`src/rtl/i2s_tx_if.sv`:
```
`default_nettype none
// ============================================================================
// Module  : i2s_tx_if
// Brief   : 16-bit AXI4-Stream sample bus feeding the I2S transmitter.
// Revision: 1.0 - initial release
// ============================================================================
interface i2s_tx_if;
    logic        tvalid;
    logic [15:0] tdata;
    logic        tready;

    modport master (
        output tvalid,
        output tdata,
        input  tready
    );

    modport slave (
        input  tvalid,
        input  tdata,
        output tready
    );
endinterface
`default_nettype wire

```
`src/rtl/i2s_tx.sv`:
```
`default_nettype none
// ============================================================================
// Module  : i2s_tx
// Brief   : Mono-to-stereo I2S transmitter with one-entry sample buffer and
//           underrun flag. Define I2S_TX_HOLD_LAST_EN to repeat the last
//           sample on underrun instead of sending silence.
// Revision: 1.0 - initial release
// ============================================================================
module i2s_tx #(
    parameter int BCLK_DIV = 4
) (
    input  wire logic clk,
    input  wire logic reset,
    i2s_tx_if.slave   s_axis,
    output logic      bclk,
    output logic      lrclk,
    output logic      sdata,
    output logic      underrun
);

    localparam int                 c_CNT_W   = (BCLK_DIV > 1) ? $clog2(BCLK_DIV) : 1;
    localparam logic [c_CNT_W-1:0] c_CNT_MAX = c_CNT_W'(BCLK_DIV - 1);

    logic [c_CNT_W-1:0] r_cnt;
    logic               r_bclk;
    logic [4:0]         r_slot;
    logic               r_lrclk;
    logic               r_sdata;
    logic               r_underrun;
    logic [31:0]        r_shift;
    logic [15:0]        r_buf;
    logic               r_full;

    logic               w_tick;
    logic               w_fall;
    logic               w_load;
    logic               w_hs;
    logic [4:0]         w_slot_nxt;
    logic [15:0]        w_fill;
    logic [31:0]        w_shift_nxt;

`ifdef I2S_TX_HOLD_LAST_EN
    logic [15:0]        r_last;

    always_ff @(posedge clk or posedge reset) begin
        if (reset) begin
            r_last <= 16'h0000;
        end else if (w_load && r_full) begin
            r_last <= r_buf;
        end
    end

    assign w_fill = r_last;
`else
    assign w_fill = 16'h0000;
`endif

    // A fall event is the divider wrap that takes bclk from 1 to 0; the frame
    // is (re)loaded on the fall event that enters slot 1.
    always_comb begin
        w_tick     = (r_cnt == c_CNT_MAX);
        w_fall     = w_tick && r_bclk;
        w_load     = w_fall && (r_slot == 5'd0);
        w_hs       = s_axis.tvalid && !r_full;
        w_slot_nxt = r_slot + 5'd1;
        if (w_load) begin
            w_shift_nxt = r_full ? {r_buf, r_buf} : {w_fill, w_fill};
        end else begin
            w_shift_nxt = {r_shift[30:0], 1'b0};
        end
    end

    always_ff @(posedge clk or posedge reset) begin
        if (reset) begin
            r_cnt  <= '0;
            r_bclk <= 1'b0;
        end else if (w_tick) begin
            r_cnt  <= '0;
            r_bclk <= ~r_bclk;
        end else begin
            r_cnt  <= r_cnt + c_CNT_W'(1);
        end
    end

    // sdata takes the post-load/post-shift MSB so the left MSB lands in slot 1.
    always_ff @(posedge clk or posedge reset) begin
        if (reset) begin
            r_slot  <= 5'd0;
            r_lrclk <= 1'b0;
            r_shift <= 32'h0000_0000;
            r_sdata <= 1'b0;
        end else if (w_fall) begin
            r_slot  <= w_slot_nxt;
            r_lrclk <= w_slot_nxt[4];
            r_shift <= w_shift_nxt;
            r_sdata <= w_shift_nxt[31];
        end
    end

    // A load with the buffer empty takes the underrun path even if a sample
    // is captured on the same edge; that sample waits for the next frame.
    always_ff @(posedge clk or posedge reset) begin
        if (reset) begin
            r_full <= 1'b0;
            r_buf  <= 16'h0000;
        end else if (w_load && r_full) begin
            r_full <= 1'b0;
        end else if (w_hs) begin
            r_full <= 1'b1;
            r_buf  <= s_axis.tdata;
        end
    end

    always_ff @(posedge clk or posedge reset) begin
        if (reset) begin
            r_underrun <= 1'b0;
        end else begin
            r_underrun <= w_load && !r_full;
        end
    end

    assign s_axis.tready = ~r_full;
    assign bclk          = r_bclk;
    assign lrclk         = r_lrclk;
    assign sdata         = r_sdata;
    assign underrun      = r_underrun;

endmodule
`default_nettype wire

```
`src/flat_wrapper.sv`:
```
// flat-port wrapper written by rule: the top's interface ports become plain ports
module i2s_tx_flat 
#(
    parameter int BCLK_DIV = 4
)
  (clk, reset, bclk, lrclk, sdata, underrun, s_axis_tvalid, s_axis_tdata, s_axis_tready);
  i2s_tx_if s_axis_i ();
  input  wire logic clk;
  input  wire logic reset;
  output logic bclk;
  output logic lrclk;
  output logic sdata;
  output logic underrun;
  input wire logic [$bits(s_axis_i.tvalid)-1:0] s_axis_tvalid;
  input wire logic [$bits(s_axis_i.tdata)-1:0] s_axis_tdata;
  output wire logic [$bits(s_axis_i.tready)-1:0] s_axis_tready;
  assign s_axis_i.tvalid = s_axis_tvalid;
  assign s_axis_i.tdata = s_axis_tdata;
  assign s_axis_tready = s_axis_i.tready;
  i2s_tx #(.BCLK_DIV(BCLK_DIV)) u_core (.clk(clk), .reset(reset), .s_axis(s_axis_i), .bclk(bclk), .lrclk(lrclk), .sdata(sdata), .underrun(underrun));
endmodule
```
`config.mk`:
```
export PLATFORM = asap7
export DESIGN_NAME = i2s_tx_flat
export DESIGN_NICKNAME = d
export VERILOG_FILES = /design/src/rtl/i2s_tx_if.sv /design/src/rtl/i2s_tx.sv /design/src/flat_wrapper.sv
export SDC_FILE = /design/constraint.sdc
export NUM_CORES = 1
export LEC_CHECK = 0
export ABC_AREA = 1
export BUFFER_PORTS_ARGS = -buffer_cell BUFx2_ASAP7_75t_R
export CELL_PAD_IN_SITES_DETAIL_PLACEMENT = 2
export CELL_PAD_IN_SITES_GLOBAL_PLACEMENT = 2
export CORE_MARGIN = 1
export CORE_UTILIZATION = 35
export CORNER = TC
export DETAILED_ROUTE_END_ITERATION = 8
export HOLD_SLACK_MARGIN = 15.0
export PLACE_DENSITY = 0.7
export REMOVE_ABC_BUFFERS = 1
export SLEW_MARGIN = 20
export SYNTH_ARGS = -nofsm -noshare
export SYNTH_HDL_FRONTEND = slang
export SYNTH_SLANG_ARGS = --single-unit
```
`constraint.sdc`:
```
# times in ps, capacitances in fF
create_clock -name clk -period 450 [get_ports clk]
set_input_delay 67.5 -clock clk [delete_from_list [all_inputs] [get_ports clk]]
set_output_delay 67.5 -clock clk [all_outputs]
set_load 0.5 [all_outputs]
```
# After elaboration in Yosys (flattened, before gate mapping)
# Cells that the tools add are included.
[classes] add_sub_neg=2 mul=0 div=0 magnitude_cmp=0 n_eq_ne=1 shift=0 muxes=5 bitwise=3 n_reduce_logical=9
[op_table] op="two-way mux 32 bit" n=2
[op_table] op="adder 5 x 1 -> 5 bit, second input constant" n=1
[op_table] op="logical AND 1 bit" n=5
[op_table] op="logical NOT 5 bit" n=1
[op_table] op="inverter 1 bit" n=3
[op_table] op="adder 2 x 1 -> 2 bit, second input constant" n=1
[op_table] op="== test 2 bit, second input constant" n=1
[op_table] op="two-way mux 1 bit" n=2
[op_table] op="two-way mux 2 bit" n=1
[op_table] op="AND reduction 2 bit" n=1
[op_table] op="nonzero test 2 bit" n=1
[op_table] op="logical NOT 1 bit" n=1
[word_totals] ff_bits=59 latch_bits=0 mem_bits_rw=0 mem_bits_ro=0 input_bits=19 out_inout_bits=5 mem_count=0

# Depth between registers and ports, before layout
# Gate-level depths: netlist of run 1.
[depth] word_depth=6 depth_mapped=6 mapped_depth_nobuf=5

# Worst setup path before layout of run 1
# No wires, ideal clock.
[synth_path] kind="register to register" startpoint="register u_core.r_slot[0]" endpoint="register u_core.r_shift[17]" setup_ps=23.0 t_arrival_ps=193.2 t_required_ps=427.0 slack_ps=233.7 stages_incl_launch_ff=7 n_path_buf=1 cell_sequence="DFFASRHQNx1 AND2x4 INVx2 NOR2x2 BUFx12f AOI21x1 AOI21x1"
[synth_between] elab_chain_len=3
[synth_lines] element="start: declaration" line="i2s_tx.sv:26" source="logic [4:0] r_slot;"
[synth_lines] element="start signal: assignment" line="i2s_tx.sv:93" source="r_slot <= w_slot_nxt;"
[synth_lines] element="logical NOT 5 bit" line="i2s_tx.sv:63" source="w_load = w_fall && (r_slot == 5'd0);"
[synth_lines] element="logical AND 1 bit" line="i2s_tx.sv:63"
[synth_lines] element="two-way mux 32 bit" line="i2s_tx.sv:66" source="if (w_load) begin"
[synth_lines] element="end signal: assignment" line="i2s_tx.sv:95" source="r_shift <= w_shift_nxt;"
[synth_lines] element="end: declaration" line="i2s_tx.sv:30" source="logic [31:0] r_shift;"
# Every way passes these cells.
# A chain may end at the register's enable or synchronous reset.

# Worst setup path in the final report of run 1
[layout_path] startpoint="register u_core.r_cnt[0]" endpoint="register u_core.r_full"
[layout_between] elab_chain_len=5 elab_cells_between_ends=6 cone_classes="eq/ne (1); mux (1); reduce/logical (4)"
[layout_lines] element="start: declaration" line="i2s_tx.sv:24" source="logic [c_CNT_W-1:0] r_cnt;"
[layout_lines] element="start signal: assignment" line="i2s_tx.sv:81" source="r_cnt <= r_cnt + c_CNT_W'(1);"
[layout_lines] element="== test 2 bit (*)" line="i2s_tx.sv:61" source="w_tick = (r_cnt == c_CNT_MAX);"
[layout_lines] element="logical AND 1 bit (*)" line="i2s_tx.sv:62" source="w_fall = w_tick && r_bclk;"
[layout_lines] element="logical AND 1 bit (*)" line="i2s_tx.sv:63"
[layout_lines] element="logical AND 1 bit (*)" line="i2s_tx.sv:106" source="end else if (w_load && r_full) begin"
[layout_lines] element="two-way mux 1 bit / nonzero test 2 bit (equally long branches)"
[layout_lines] element="end signal: assignment" line="i2s_tx.sv:104" source="r_full <= 1'b0;"
[layout_lines] element="end signal: assignment" line="i2s_tx.sv:107" source="r_full <= 1'b0;"
[layout_lines] element="end signal: assignment" line="i2s_tx.sv:109" source="r_full <= 1'b1;"
[layout_lines] element="end: declaration" line="i2s_tx.sv:32" source="logic r_full;"
# Mark *: on every way between the ends. The rest lies on a longest branch, timed or not.

==> metrics, run 1 <==
first-pass GRT wire length=1.28 mm; HP Class=in2reg; antenna cells=0; Cell Area, Placed=48.6 um2; Post-Syn Instances=273; post-DP HPWL=515 um; simple logic cell fraction of the synthesized area=0.178; Setup-failing EPs final=0; post-synthesis adder-cell area fraction=0; Boundary Pins=24; status=complete, no violations; CTS tree=built; Nets=372; Clock Sinks=58; H-tree levels=3; Max clock buf depth=2; Storage cell area=22.0 um2; # fillers=741; complex-gate fraction of the synthesized area=0.229; CORE AREA=119 um2; GRT Overall Usage=0.0603; Resized cells post-CTS=0; xor and xnor fraction of the mapped netlist area=0.0266; layout cell share with drive strength beyond 1=0.254; Buffers on Ports=23; Fmax=3230 MHz; Syn Area/Cell=0.157 um2; register area share after synthesis=0.515; largest area contributor in the netlist=DFFASRHQNx1; DIE HEIGHT=13.0 um; drt wl/cell=1.68 um; design area=50.7 um2; drc violations=0; setup TNS=0 ps; Die W=13.0 um; Worst setup SP type=flip-flop; Synth top area share=0.515; Min-Delay Path Depth=2; Critical Path AT=354 ps; Hold Vio Cnt, Final=0; Final Cycle Share=0.688; largest net degree at the start of global routing=34; synth cell count leaders=DFFASRHQNx1 (58), AO21x1 (48), AOI21x1 (47), NOR2x1 (37), AND2x2 (32); Lkg Pwr=0.0326 uW; Critical Path Fanout Max=28; async set-or-reset flop fraction in the synthesized netlist=1.00; post-synthesis cell area=42.7 um2; multi-input logic area=18.6 um2; Synth Register Bits=58; relative slew slack=0.338; CTS Root Cell=BUFx4; reg2reg path depth=6; Critical Path Sink Type=flip-flop; GR Overflow Total=0; Layout Skew=3.91 ps; combinational family with the most area after synthesis=compound AO/OA/AOI/OAI gates; worst skew pair latency=63 ps; DR WL M4=35 um; Worst-Margin Slew=212 ps; RSZ-0062 raised after global routing=no; post-DR vias/cell=5.87; Post CTS Setup Buffer Count=0; R2R Path End=u_core.r_full$_DFFE_PP0P_; Detailed Routing Iterations Pass 1=2; GPL Wtd Cong=0.523; crit path kind=reg2reg; Worst R2R Start=u_core.r_cnt[0]$_DFF_PP0_; DR vias=2570; max_cap viols=0; peak supply drop=2810 uV; CTS Buf Count=9; top cells by area, synth=DFFASRHQNx1 (51%), AOI21x1 (13%), AO21x1 (9.8%), NOR2x1 (7.6%), AND2x2 (6.6%); CP required=495 ps; Yosys warnings=1; vias in the first global route=2647; worst-case hold path end point=u_core.r_buf[13]$_DFFE_PP0P_; post-layout min period=309 ps; synthesis-to-finish area growth=18.6%; min-delay src=s_axis_tdata[13]; max-slew violation count=0; ANT nets after route=0; Row Count=40; r2r setup slk=141 ps; Synth cell types=22; main flop type after synthesis=DFFASRHQNx1; Routed M2 length=329 um; initial DRC count=66; CTS clk-pin slew, worst paths=21 ps; starting density of the core=0.359; die area=170 um2; hold-fix buffers at CTS=1; most common cell in the netlist=DFFASRHQNx1; M3 wire len=347 um; PD cells=8780 nW/um2; Routed WL=738 um
[registers in the layout, summed over array words and instances, names as in the netlist]
| name | cells |
|---|---|
| u_core.bclk | 1 |
| u_core.lrclk | 1 |
| u_core.r_buf | 16 |
| u_core.r_cnt | 2 |
| u_core.r_full | 1 |
| u_core.r_shift | 31 |
| u_core.r_slot | 4 |
| u_core.sdata | 1 |
| u_core.underrun | 1 |
[critical path: stages (launching register included)]
cell and delay (ps):
DFFASRHQNx1 75, NOR2x2 24, NAND2x2 50, BUFx6f 47, INVx1 31, NAND2x1 26, AO21x1 22
[worst max path at each step]
stage                                    startpoint                         to  slack, ps  cells past startpoint
final                     u_core.r_cnt[0]$_DFF_PP0_  u_core.r_full$_DFFE_PP0P_        141                      6
after global routing      u_core.r_cnt[0]$_DFF_PP0_  u_core.r_full$_DFFE_PP0P_        128                      6
after CTS                 u_core.r_cnt[0]$_DFF_PP0_  u_core.r_full$_DFFE_PP0P_        143                      6
after detailed placement  u_core.r_cnt[0]$_DFF_PP0_  u_core.r_full$_DFFE_PP0P_        146                      6
after global placement    u_core.r_cnt[0]$_DFF_PP0_  u_core.r_full$_DFFE_PP0P_        151                      6
after floorplan           u_core.r_cnt[0]$_DFF_PP0_  u_core.r_full$_DFFE_PP0P_        149                      5
[placed cells by master, fill, tap and decap left out, drive strengths merged]
master / synthesis / layout
NOR2: 39 / 39
AO21: 48 / 48
INV: 12 / 14
BUF: 17 / 43
AND4: 1 / 1
TIEHI: 1 / 58
AOI21: 47 / 47
NAND3: 2 / 2
OAI21: 1 / 1
DFFASRHQN: 58 / 58
AND2: 34 / 34
NAND2: 6 / 6
XOR2: 7 / 7
[power breakdown]
part	switching (uW)	internal [uW]	total [uW]	leakage [uW]
clock network	59.1	80.2	139	0.00265
logic	50.1	58.1	108	0.0203
registers	27.1	171	198	0.00965
total	136	309	445	0.0326
[metrics by stage]
| stage | cells | hold slack [ps] | total power [uW] | utilization | setup WS, ps |
|---|---|---|---|---|---|
| 2_1_floorplan | 313 | 54.2 | 293 | - | 149 |
| 3_3_place_gp | 418 | 55.6 | 308 | 0.403 | 151 |
| 3_5_place_dp | 421 | 57.0 | 310 | 0.408 | 146 |
| 4_1_cts | 438 | 21.4 | 449 | 0.426 | 143 |
| 5_1_grt | 438 | 18.8 | 463 | 0.426 | 128 |
| 6_report | 438 | 23.6 | 445 | 0.426 | 141 |
[cell families (layout without fill, tap and decap cells)]
family,Yosys count,count (layout)
xor+xnor,7,7
compound gates,96,96
other cells,1,58
simple gates,82,82
flops,58,58
buf+inv,29,57
[per-layer routing]
metal,up-vias,track usage,share of wire
M1,993,-,-
M2,1492,0.138,0.45
M3,59,0.112,0.47
M4,26,0.0171,0.047
M5,0,0.0315,0.035
M6,0,0,0
M7,-,0,0
[cell type report]
class / instances / share of cell area
flip-flops and latches: 58 / 0.434
multi-input cells: 185 / 0.366
repair buffers: 29 / 0.0523
tie cells: 58 / 0.0500
well taps: 80 / 0.0460
clock buffers: 14 / 0.0371
inverters: 12 / 0.0115
clock inverters: 2 / 0.00316
Note: power is estimated with default switching activity, not from simulation.
==> run 2, diff against run 1 <==
==> constraint.sdc (replaced) <==
# times in ps, capacitances in fF
create_clock -name clk -period 287 [get_ports clk]
set_input_delay 43.05 -clock clk [delete_from_list [all_inputs] [get_ports clk]]
set_output_delay 43.05 -clock clk [all_outputs]
set_load 0.5 [all_outputs]
==> metrics, run 2 (synthesis results as in run 1) <==
status=complete, no violations (unchanged); Routed WL=808 um (was 738 um); Power, Total=704 uW (was 445 uW); largest registers=u_core.r_shift (31), u_core.r_buf (16), u_core.r_slot (4) (unchanged); CP required=329 ps (was 495 ps); initial DRC count=50 (was 66); starting density of the core=0.359 (unchanged); worst skew pair latency=61 ps (was 63 ps); commonest non-fill, non-tap cells in the layout=DFFASRHQNx1 (58), TIEHIx1 (58), BUFx2 (51), AO21x1 (48), AOI21x1 (47) (was DFFASRHQNx1 (58), TIEHIx1 (58), AO21x1 (48), AOI21x1 (47), NOR2x1 (37)); # fillers=748 (was 741); vias in the first global route=2714 (was 2647); CTS clk-pin slew, worst paths=20 ps (was 21 ps); H-tree levels=3 (unchanged); Critical Path Sink Type=flip-flop (unchanged); largest register by flop count=u_core.r_shift (unchanged); post-layout min period=242 ps (was 309 ps); CTS Root Cell=BUFx4 (unchanged); Storage cell area=22.0 um2 (unchanged); Buffers on Ports=23 (unchanged); antenna cells=0 (unchanged); Layout Skew=3.32 ps (was 3.91 ps); PD cells=13400 nW/um2 (was 8780 nW/um2); synthesis-to-finish area growth=22.7% (was 18.6%); post-DR vias/cell=5.73 (was 5.87); CORE AREA=119 um2 (unchanged); Psw=210 uW (was 136 uW); post-DP HPWL=538 um (was 515 um); worst hold slack=17.9 ps (was 23.6 ps); drc violations=0 (unchanged); peak supply drop=3680 uV (was 2810 uV); Detailed Routing Iterations Pass 1=3 (was 2); max-slew violation count=0 (unchanged); Setup-failing EPs final=0 (unchanged); Lkg Pwr=0.0343 uW (was 0.0326 uW); GRT Overall Usage=0.0639 (was 0.0603); Row Count=40 (unchanged); GR Overflow Total=0 (unchanged); Worst-Margin Slew=122 ps (was 212 ps); Critical Path AT=284 ps (was 354 ps); DR vias=2671 (was 2570); min-delay src=s_axis_tdata[10] (was s_axis_tdata[13]); relative slew slack=0.618 (was 0.338); CTS tree=built (unchanged); Resized cells post-CTS=0 (unchanged); drt wl/cell=1.73 um (was 1.68 um); GPL Wtd Cong=0.513 (was 0.523); GRT M2 Usage=0.153 (was 0.138); Worst setup SP type=flip-flop (unchanged); Max clock buf depth=2 (unchanged); Final Cycle Share=0.844 (was 0.688); Hold Vio Cnt, Final=0 (unchanged); clock share of power=0.307 (was 0.313); Boundary Pins=24 (unchanged); layout cell share with drive strength beyond 1=0.308 (was 0.254); Critical Path Fanout Max=49 (was 28); Clock Sinks=58 (unchanged); crit path kind=reg2reg (unchanged); CTS Buf Count=9 (unchanged); multi-input logic area=18.6 um2 (unchanged); Comb pwr share=0.254 (was 0.243); Int Power=493 uW (was 309 uW); gr busiest metal=M2 (unchanged); switching share of power=0.299 (was 0.306); ANT nets after route=0 (unchanged); Worst R2R Start=u_core.r_cnt[0]$_DFF_PP0_ (unchanged); grt M3 use=0.118 (was 0.112); M4 GRT Util=0.0169 (was 0.0171); CP startpoint=u_core.r_cnt[0]$_DFF_PP0_ (unchanged); largest net degree at the start of global routing=50 (was 34); die area=170 um2 (unchanged); Nets=400 (was 372); max reg flops=31 (unchanged); RSZ-0062 raised after global routing=no (unchanged); DIE HEIGHT=13.0 um (unchanged); Reg power frac=0.438 (was 0.444); Die W=13.0 um (unchanged); HP Class=in2reg (unchanged); max_cap viols=0 (unchanged); first-pass GRT wire length=1.35 mm (was 1.28 mm); Fmax=4130 MHz (was 3230 MHz)
## run 2: metal layers
layer / up-vias / share of wire / wire (um)
M4: 27 / 0.043 / 35
M6: 0 / 0 / 0
M7: - / 0 / 0
M3: 78 / 0.48 / 387
M2: 1518 / 0.44 / 358
M5: 0 / 0.032 / 26
M1: 1048 / - / -
## run 2: layout make-up
type,instances,area share
Tap cell,80,0.0445
Timing Repair Buffer,57,0.0834
Multi-Input combinational cell,185,0.354
Tie cell,58,0.0484
Clock buffer,16,0.0395
Inverter,12,0.0111
Sequential cell,58,0.419
## run 2: timing repair
action / in CTS / in global routing
endpoints found under the hold margin: 41 / 10
hold buffers: 17 / 10
setup buffers: 0 / 0
## run 2: critical path, stage by stage, from the launching register on
cell         delay [ps]
DFFASRHQNx1          77
NOR2x2               24
NAND2x2              16
BUFx6f               36
AND2x2               40
AOI21x1              12
## run 2: power by group through the flow
stage	sequential, uW	combinational (uW)	clock, uW
after detailed placement	314	174	0
after CTS	309	178	221
final	308	179	216
after global placement	313	173	0
after global routing	313	191	230
after floorplan	312	147	0
## run 2: metrics by stage
step	util	std cells	cell area (um2)	setup slack, ps	TNS [ps]
finish	0.441	466	52.4	44.9	0
global route	0.441	466	52.4	33.7	0
CTS	0.435	456	51.7	43.5	0
detailed placement	0.407	423	48.4	44.0	0
global placement	0.407	423	48.4	47.5	0
floorplan	-	313	43.7	-13.6	-15.3
## run 2: final timing paths
kind / end / slack [ps] / cells after the start
max reg2reg: u_core.r_shift[25]$_DFFE_PP0P_ / 45 / 5
max: u_core.r_shift[25]$_DFFE_PP0P_ / 45 / 5
min: u_core.r_buf[10]$_DFFE_PP0P_ / 18 / 3
min in group asynchronous: u_core.r_buf[0]$_DFFE_PP0P_ / 22 / 3
min reg2reg: u_core.r_shift[0]$_DFFE_PP0P_ / 57 / 1
max in group asynchronous: u_core.r_shift[24]$_DFFE_PP0P_ / 172 / 4
==> run 3, diff against run 2 <==
--- a/config.mk
+++ b/config.mk
@@ -5,7 +5,7 @@
 export SDC_FILE = /design/constraint.sdc
 export NUM_CORES = 1
 export LEC_CHECK = 0
-export ABC_AREA = 1
+export ABC_AREA = 0
 export BUFFER_PORTS_ARGS = -buffer_cell BUFx2_ASAP7_75t_R
 export CELL_PAD_IN_SITES_DETAIL_PLACEMENT = 2
 export CELL_PAD_IN_SITES_GLOBAL_PLACEMENT = 2
==> constraint.sdc (replaced) <==
# times in ps, capacitances in fF
create_clock -name clk -period 210 [get_ports clk]
set_input_delay 31.5 -clock clk [delete_from_list [all_inputs] [get_ports clk]]
set_output_delay 31.5 -clock clk [all_outputs]
set_load 0.5 [all_outputs]
==> metrics, run 3 <==
status=finished, violations left (was complete, no violations); failing checks=setup timing; Min-Delay Path Depth=4 (was 3); setup ws final=-4.09 ps (was 44.9 ps); Syn Area/Cell=0.181 um2 (was 0.157 um2); worst skew pair latency=60 ps (was 61 ps); Critical Path AT=254 ps (was 284 ps); first-pass GRT wire length=1.38 mm (was 1.35 mm); Layout Skew=3.25 ps (was 3.32 ps); Boundary Pins=24 (unchanged); commonest non-fill, non-tap cell in the layout=BUFx2; largest delay contributor family on the critical path=simple AND/OR/NAND/NOR gates (unchanged); peak supply drop=3680 uV (about the same); GR Overflow Total=0 (unchanged); max_cap viols=0 (unchanged); async set-or-reset flop fraction in the synthesized netlist=1.00 (unchanged); layout cell share with drive strength beyond 1=0.528 (was 0.308); Max clock buf depth=2 (unchanged); H-tree levels=3 (unchanged); Routed M2 length=370 um (was 358 um); simple logic cell fraction of the synthesized area=0.179 (was 0.178); Die W=12.9 um (was 13.0 um); post-layout min period=214 ps (was 242 ps); top sig layer=M5 (unchanged); top cells by area, synth=DFFASRHQNx1 (53%), AOI22x1 (10%), OR2x2 (9.7%), OA31x2 (7.9%), OA21x2 (4.4%) (was DFFASRHQNx1 (51%), AOI21x1 (13%), AO21x1 (9.8%), NOR2x1 (7.6%), AND2x2 (6.6%)); largest register by flop count=u_core.r_shift (unchanged); CTS clk-pin slew, worst paths=19 ps (was 20 ps); Clock Sinks=58 (unchanged); Yosys warnings=1 (unchanged); post-synthesis cell area=41.7 um2 (was 42.7 um2); DIE HEIGHT=12.9 um (was 13.0 um); Critical Path Sink Type=flip-flop (unchanged); post-DP HPWL=541 um (was 538 um); xor and xnor fraction of the mapped netlist area=0.0196 (was 0.0266); R2R Path End=u_core.r_shift[16]$_DFFE_PP0P_ (was u_core.r_shift[25]$_DFFE_PP0P_); Row Count=40 (unchanged); setup TNS=-13.8 ps (was 0 ps); Final Cycle Share=1.02 (was 0.844); CP required=250 ps (was 329 ps); GPL Wtd Cong=0.515 (was 0.513); HP Class=in2reg (unchanged); commonest non-fill, non-tap cells in the layout=BUFx2 (60), DFFASRHQNx1 (58), TIEHIx1 (58), OR2x2 (46), AOI22x1 (30) (was DFFASRHQNx1 (58), TIEHIx1 (58), BUFx2 (51), AO21x1 (48), AOI21x1 (47)); drt wl/cell=1.89 um (was 1.73 um); largest area contributor in the netlist=DFFASRHQNx1 (unchanged); PD cells=12200 nW/um2 (was 13400 nW/um2); reg2reg path depth=5 (unchanged); DR vias=2804 (was 2671); register area share after synthesis=0.527 (was 0.515); post-DR vias/cell=6.11 (was 5.73); initial DRC count=29 (was 50); Worst-Margin Slew=71.0 ps (was 122 ps); Layout Utilization=0.470 (was 0.441); most common cell in the netlist=DFFASRHQNx1 (unchanged); main flop type after synthesis=DFFASRHQNx1 (unchanged); Synth cell types=26 (was 22); Worst setup SP type=flip-flop (unchanged); largest registers=u_core.r_shift (31), u_core.r_buf (16), u_core.r_slot (4) (unchanged); Synth top area share=0.527 (was 0.515); Routed WL=869 um (was 808 um); crit-path most repeated cell=BUFx3; max reg flops=31 (unchanged); r2r setup slk=-4 ps (was 45 ps); drc violations=0 (unchanged); CTS tree=built (unchanged); Setup-failing EPs final=13 (was 0); Worst path slowest cell=DFFASRHQNx1 (unchanged); Synth Register Bits=58 (unchanged); Post-Syn Instances=230 (was 273); CTS Buf Count=9 (unchanged); slowest stage delay, CP=63 ps (was 77 ps); starting density of the core=0.356 (was 0.359); largest net degree at the start of global routing=48 (was 50); worst path bufs/invs=2 (was 1); post-synthesis adder-cell area fraction=0 (unchanged); complex-gate fraction of the synthesized area=0.233 (was 0.229); synthesis-to-finish area growth=32.1% (was 22.7%); relative slew slack=0.778 (was 0.618); worst-case hold path end point=u_core.r_buf[9]$_DFFE_PP0P_ (was u_core.r_buf[10]$_DFFE_PP0P_); Buffers on Ports=23 (unchanged); ANT nets after route=0 (unchanged); Hold Vio Cnt, Final=0 (unchanged); antenna cells=0 (unchanged); min-delay src=s_axis_tdata[9] (was s_axis_tdata[10]); Critical Path Fanout Max=3 (was 49); Nets=396 (was 400); M3 wire len=427 um (was 387 um); combinational family with the most area after synthesis=compound AO/OA/AOI/OAI gates (unchanged); crit path kind=reg2reg (unchanged); Critical Path, Cell by Cell=BUFx3 > AND5x2 > BUFx3 > OR3x1 > NAND3x1 (was NOR2x2 > NAND2x2 > BUFx6f > AND2x2 > AOI21x1); Lkg Pwr=0.0437 uW (was 0.0343 uW); max-slew violation count=0 (unchanged); Fmax=4670 MHz (was 4130 MHz); Worst R2R Start=u_core.r_slot[2]$_DFFE_PP0P_ (was u_core.r_cnt[0]$_DFF_PP0_); synth cell count leaders=DFFASRHQNx1 (58), OR2x2 (46), AOI22x1 (30), NAND2x1 (18), OA21x2 (18) (was DFFASRHQNx1 (58), AO21x1 (48), AOI21x1 (47), NOR2x1 (37), AND2x2 (32)); CTS Root Cell=BUFx4 (unchanged); Detailed Routing Iterations Pass 1=3 (unchanged); die area=167 um2 (was 170 um2); RSZ-0062 raised after global routing=yes (was no); DR WL M4=49 um (was 35 um); vias in the first global route=2770 (was 2714); GRT Overall Usage=0.0660 (was 0.0639); CORE AREA=117 um2 (was 119 um2); Setup WS pre-CTS=-14.2 ps (was 44.0 ps)
==> run 3: changes by cell type in the layout (fill, tap and decap cells not counted), moves of 6 or more <==
cell	change
OR2x2	+46
BUFx6f	+10
AO21x1	-48
AOI22x1	+30
OA21x2	+18
AOI21x1	-47
INVx1	-6
BUFx2	+9
OA31x2	+15
AND2x2	-31
BUFx3	+20
NAND2x1	+13
NOR2x1	-36
==> run 3: cell type report <==
cell class / instances / area, um2
Clock buffer: 13 / 1.41
Sequential cell: 58 / 22.0
Tap cell: 80 / 2.33
Tie cell: 58 / 2.54
Multi-Input combinational cell: 148 / 18.2
Fill cell: 718 / 62.1
Timing Repair Buffer: 96 / 8.37
Inverter: 6 / 0.306
==> run 3: what timing repair did <==
action / 4_1_cts / 5_1_grt
hold buffers: 37 / 0
cloned: 0 / 2
gates resized for setup: 2 / 10
setup endpoints to repair: 35 / 37
hold endpoints to repair: 28 / 0
pin swaps: 1 / 6
setup buffers: 4 / 4
==> run 3: kinds of logic after synthesis <==
group | after synthesis
simple gates | 78
other cells | 1
compound gates | 65
xor+xnor | 5
flops | 58
buf+inv | 23
==> run 3: layer usage <==
layer,vias to the layer above,global-route usage
M7,-,0
M6,0,0
M5,0,0.0263
M4,19,0.0180
M3,113,0.130
M2,1643,0.150
M1,1029,-
==> run 3: worst max-delay path by stage <==
| stage | depth (start not counted) | end | slack, ps | start |
|---|---|---|---|---|
| after floorplan | 3 | u_core.lrclk$_DFFE_PP0P_ | -163 | u_core.r_cnt[0]$_DFF_PP0_ |
| after global placement | 4 | u_core.r_shift[16]$_DFFE_PP0P_ | -8 | u_core.bclk$_DFFE_PP0P_ |
| after detailed placement | 4 | u_core.r_shift[16]$_DFFE_PP0P_ | -14 | u_core.r_cnt[1]$_DFF_PP0_ |
| after CTS | 4 | u_core.r_shift[16]$_DFFE_PP0P_ | -4 | u_core.r_cnt[1]$_DFF_PP0_ |
| after global routing | 3 | u_core.r_shift[16]$_DFFE_PP0P_ | -9 | u_core.r_cnt[1]$_DFF_PP0_ |
| final | 5 | u_core.r_shift[16]$_DFFE_PP0P_ | -4 | u_core.r_slot[2]$_DFFE_PP0P_ |
==> run 3: per-stage QoR <==
stage                     hold WS [ps]  area, um2  total power [uW]  std cells
after global routing              23.6       55.1               693        459
after global placement            44.1       49.7               438        399
final                             26.4       55.1               671        459
after detailed placement          45.3       49.7               439        399
after CTS                         24.3       54.2               674        453
after floorplan                   42.0       42.8               422        270
==> run 3: worst min-delay path, stage by stage <==
cell and delay (ps):
BUFx2 15, BUFx2 17, BUFx2 17, OA21x2 22
==> run 3: report_power, final <==
group / switching [uW] / internal [uW] / leakage (uW) / total [uW]
Combinational: 45.9 / 68.5 / 0.0314 / 114
Clock: 109 / 118 / 0.00169 / 227
Sequential: 23.7 / 306 / 0.0106 / 330
Total: 179 / 492 / 0.0437 / 671
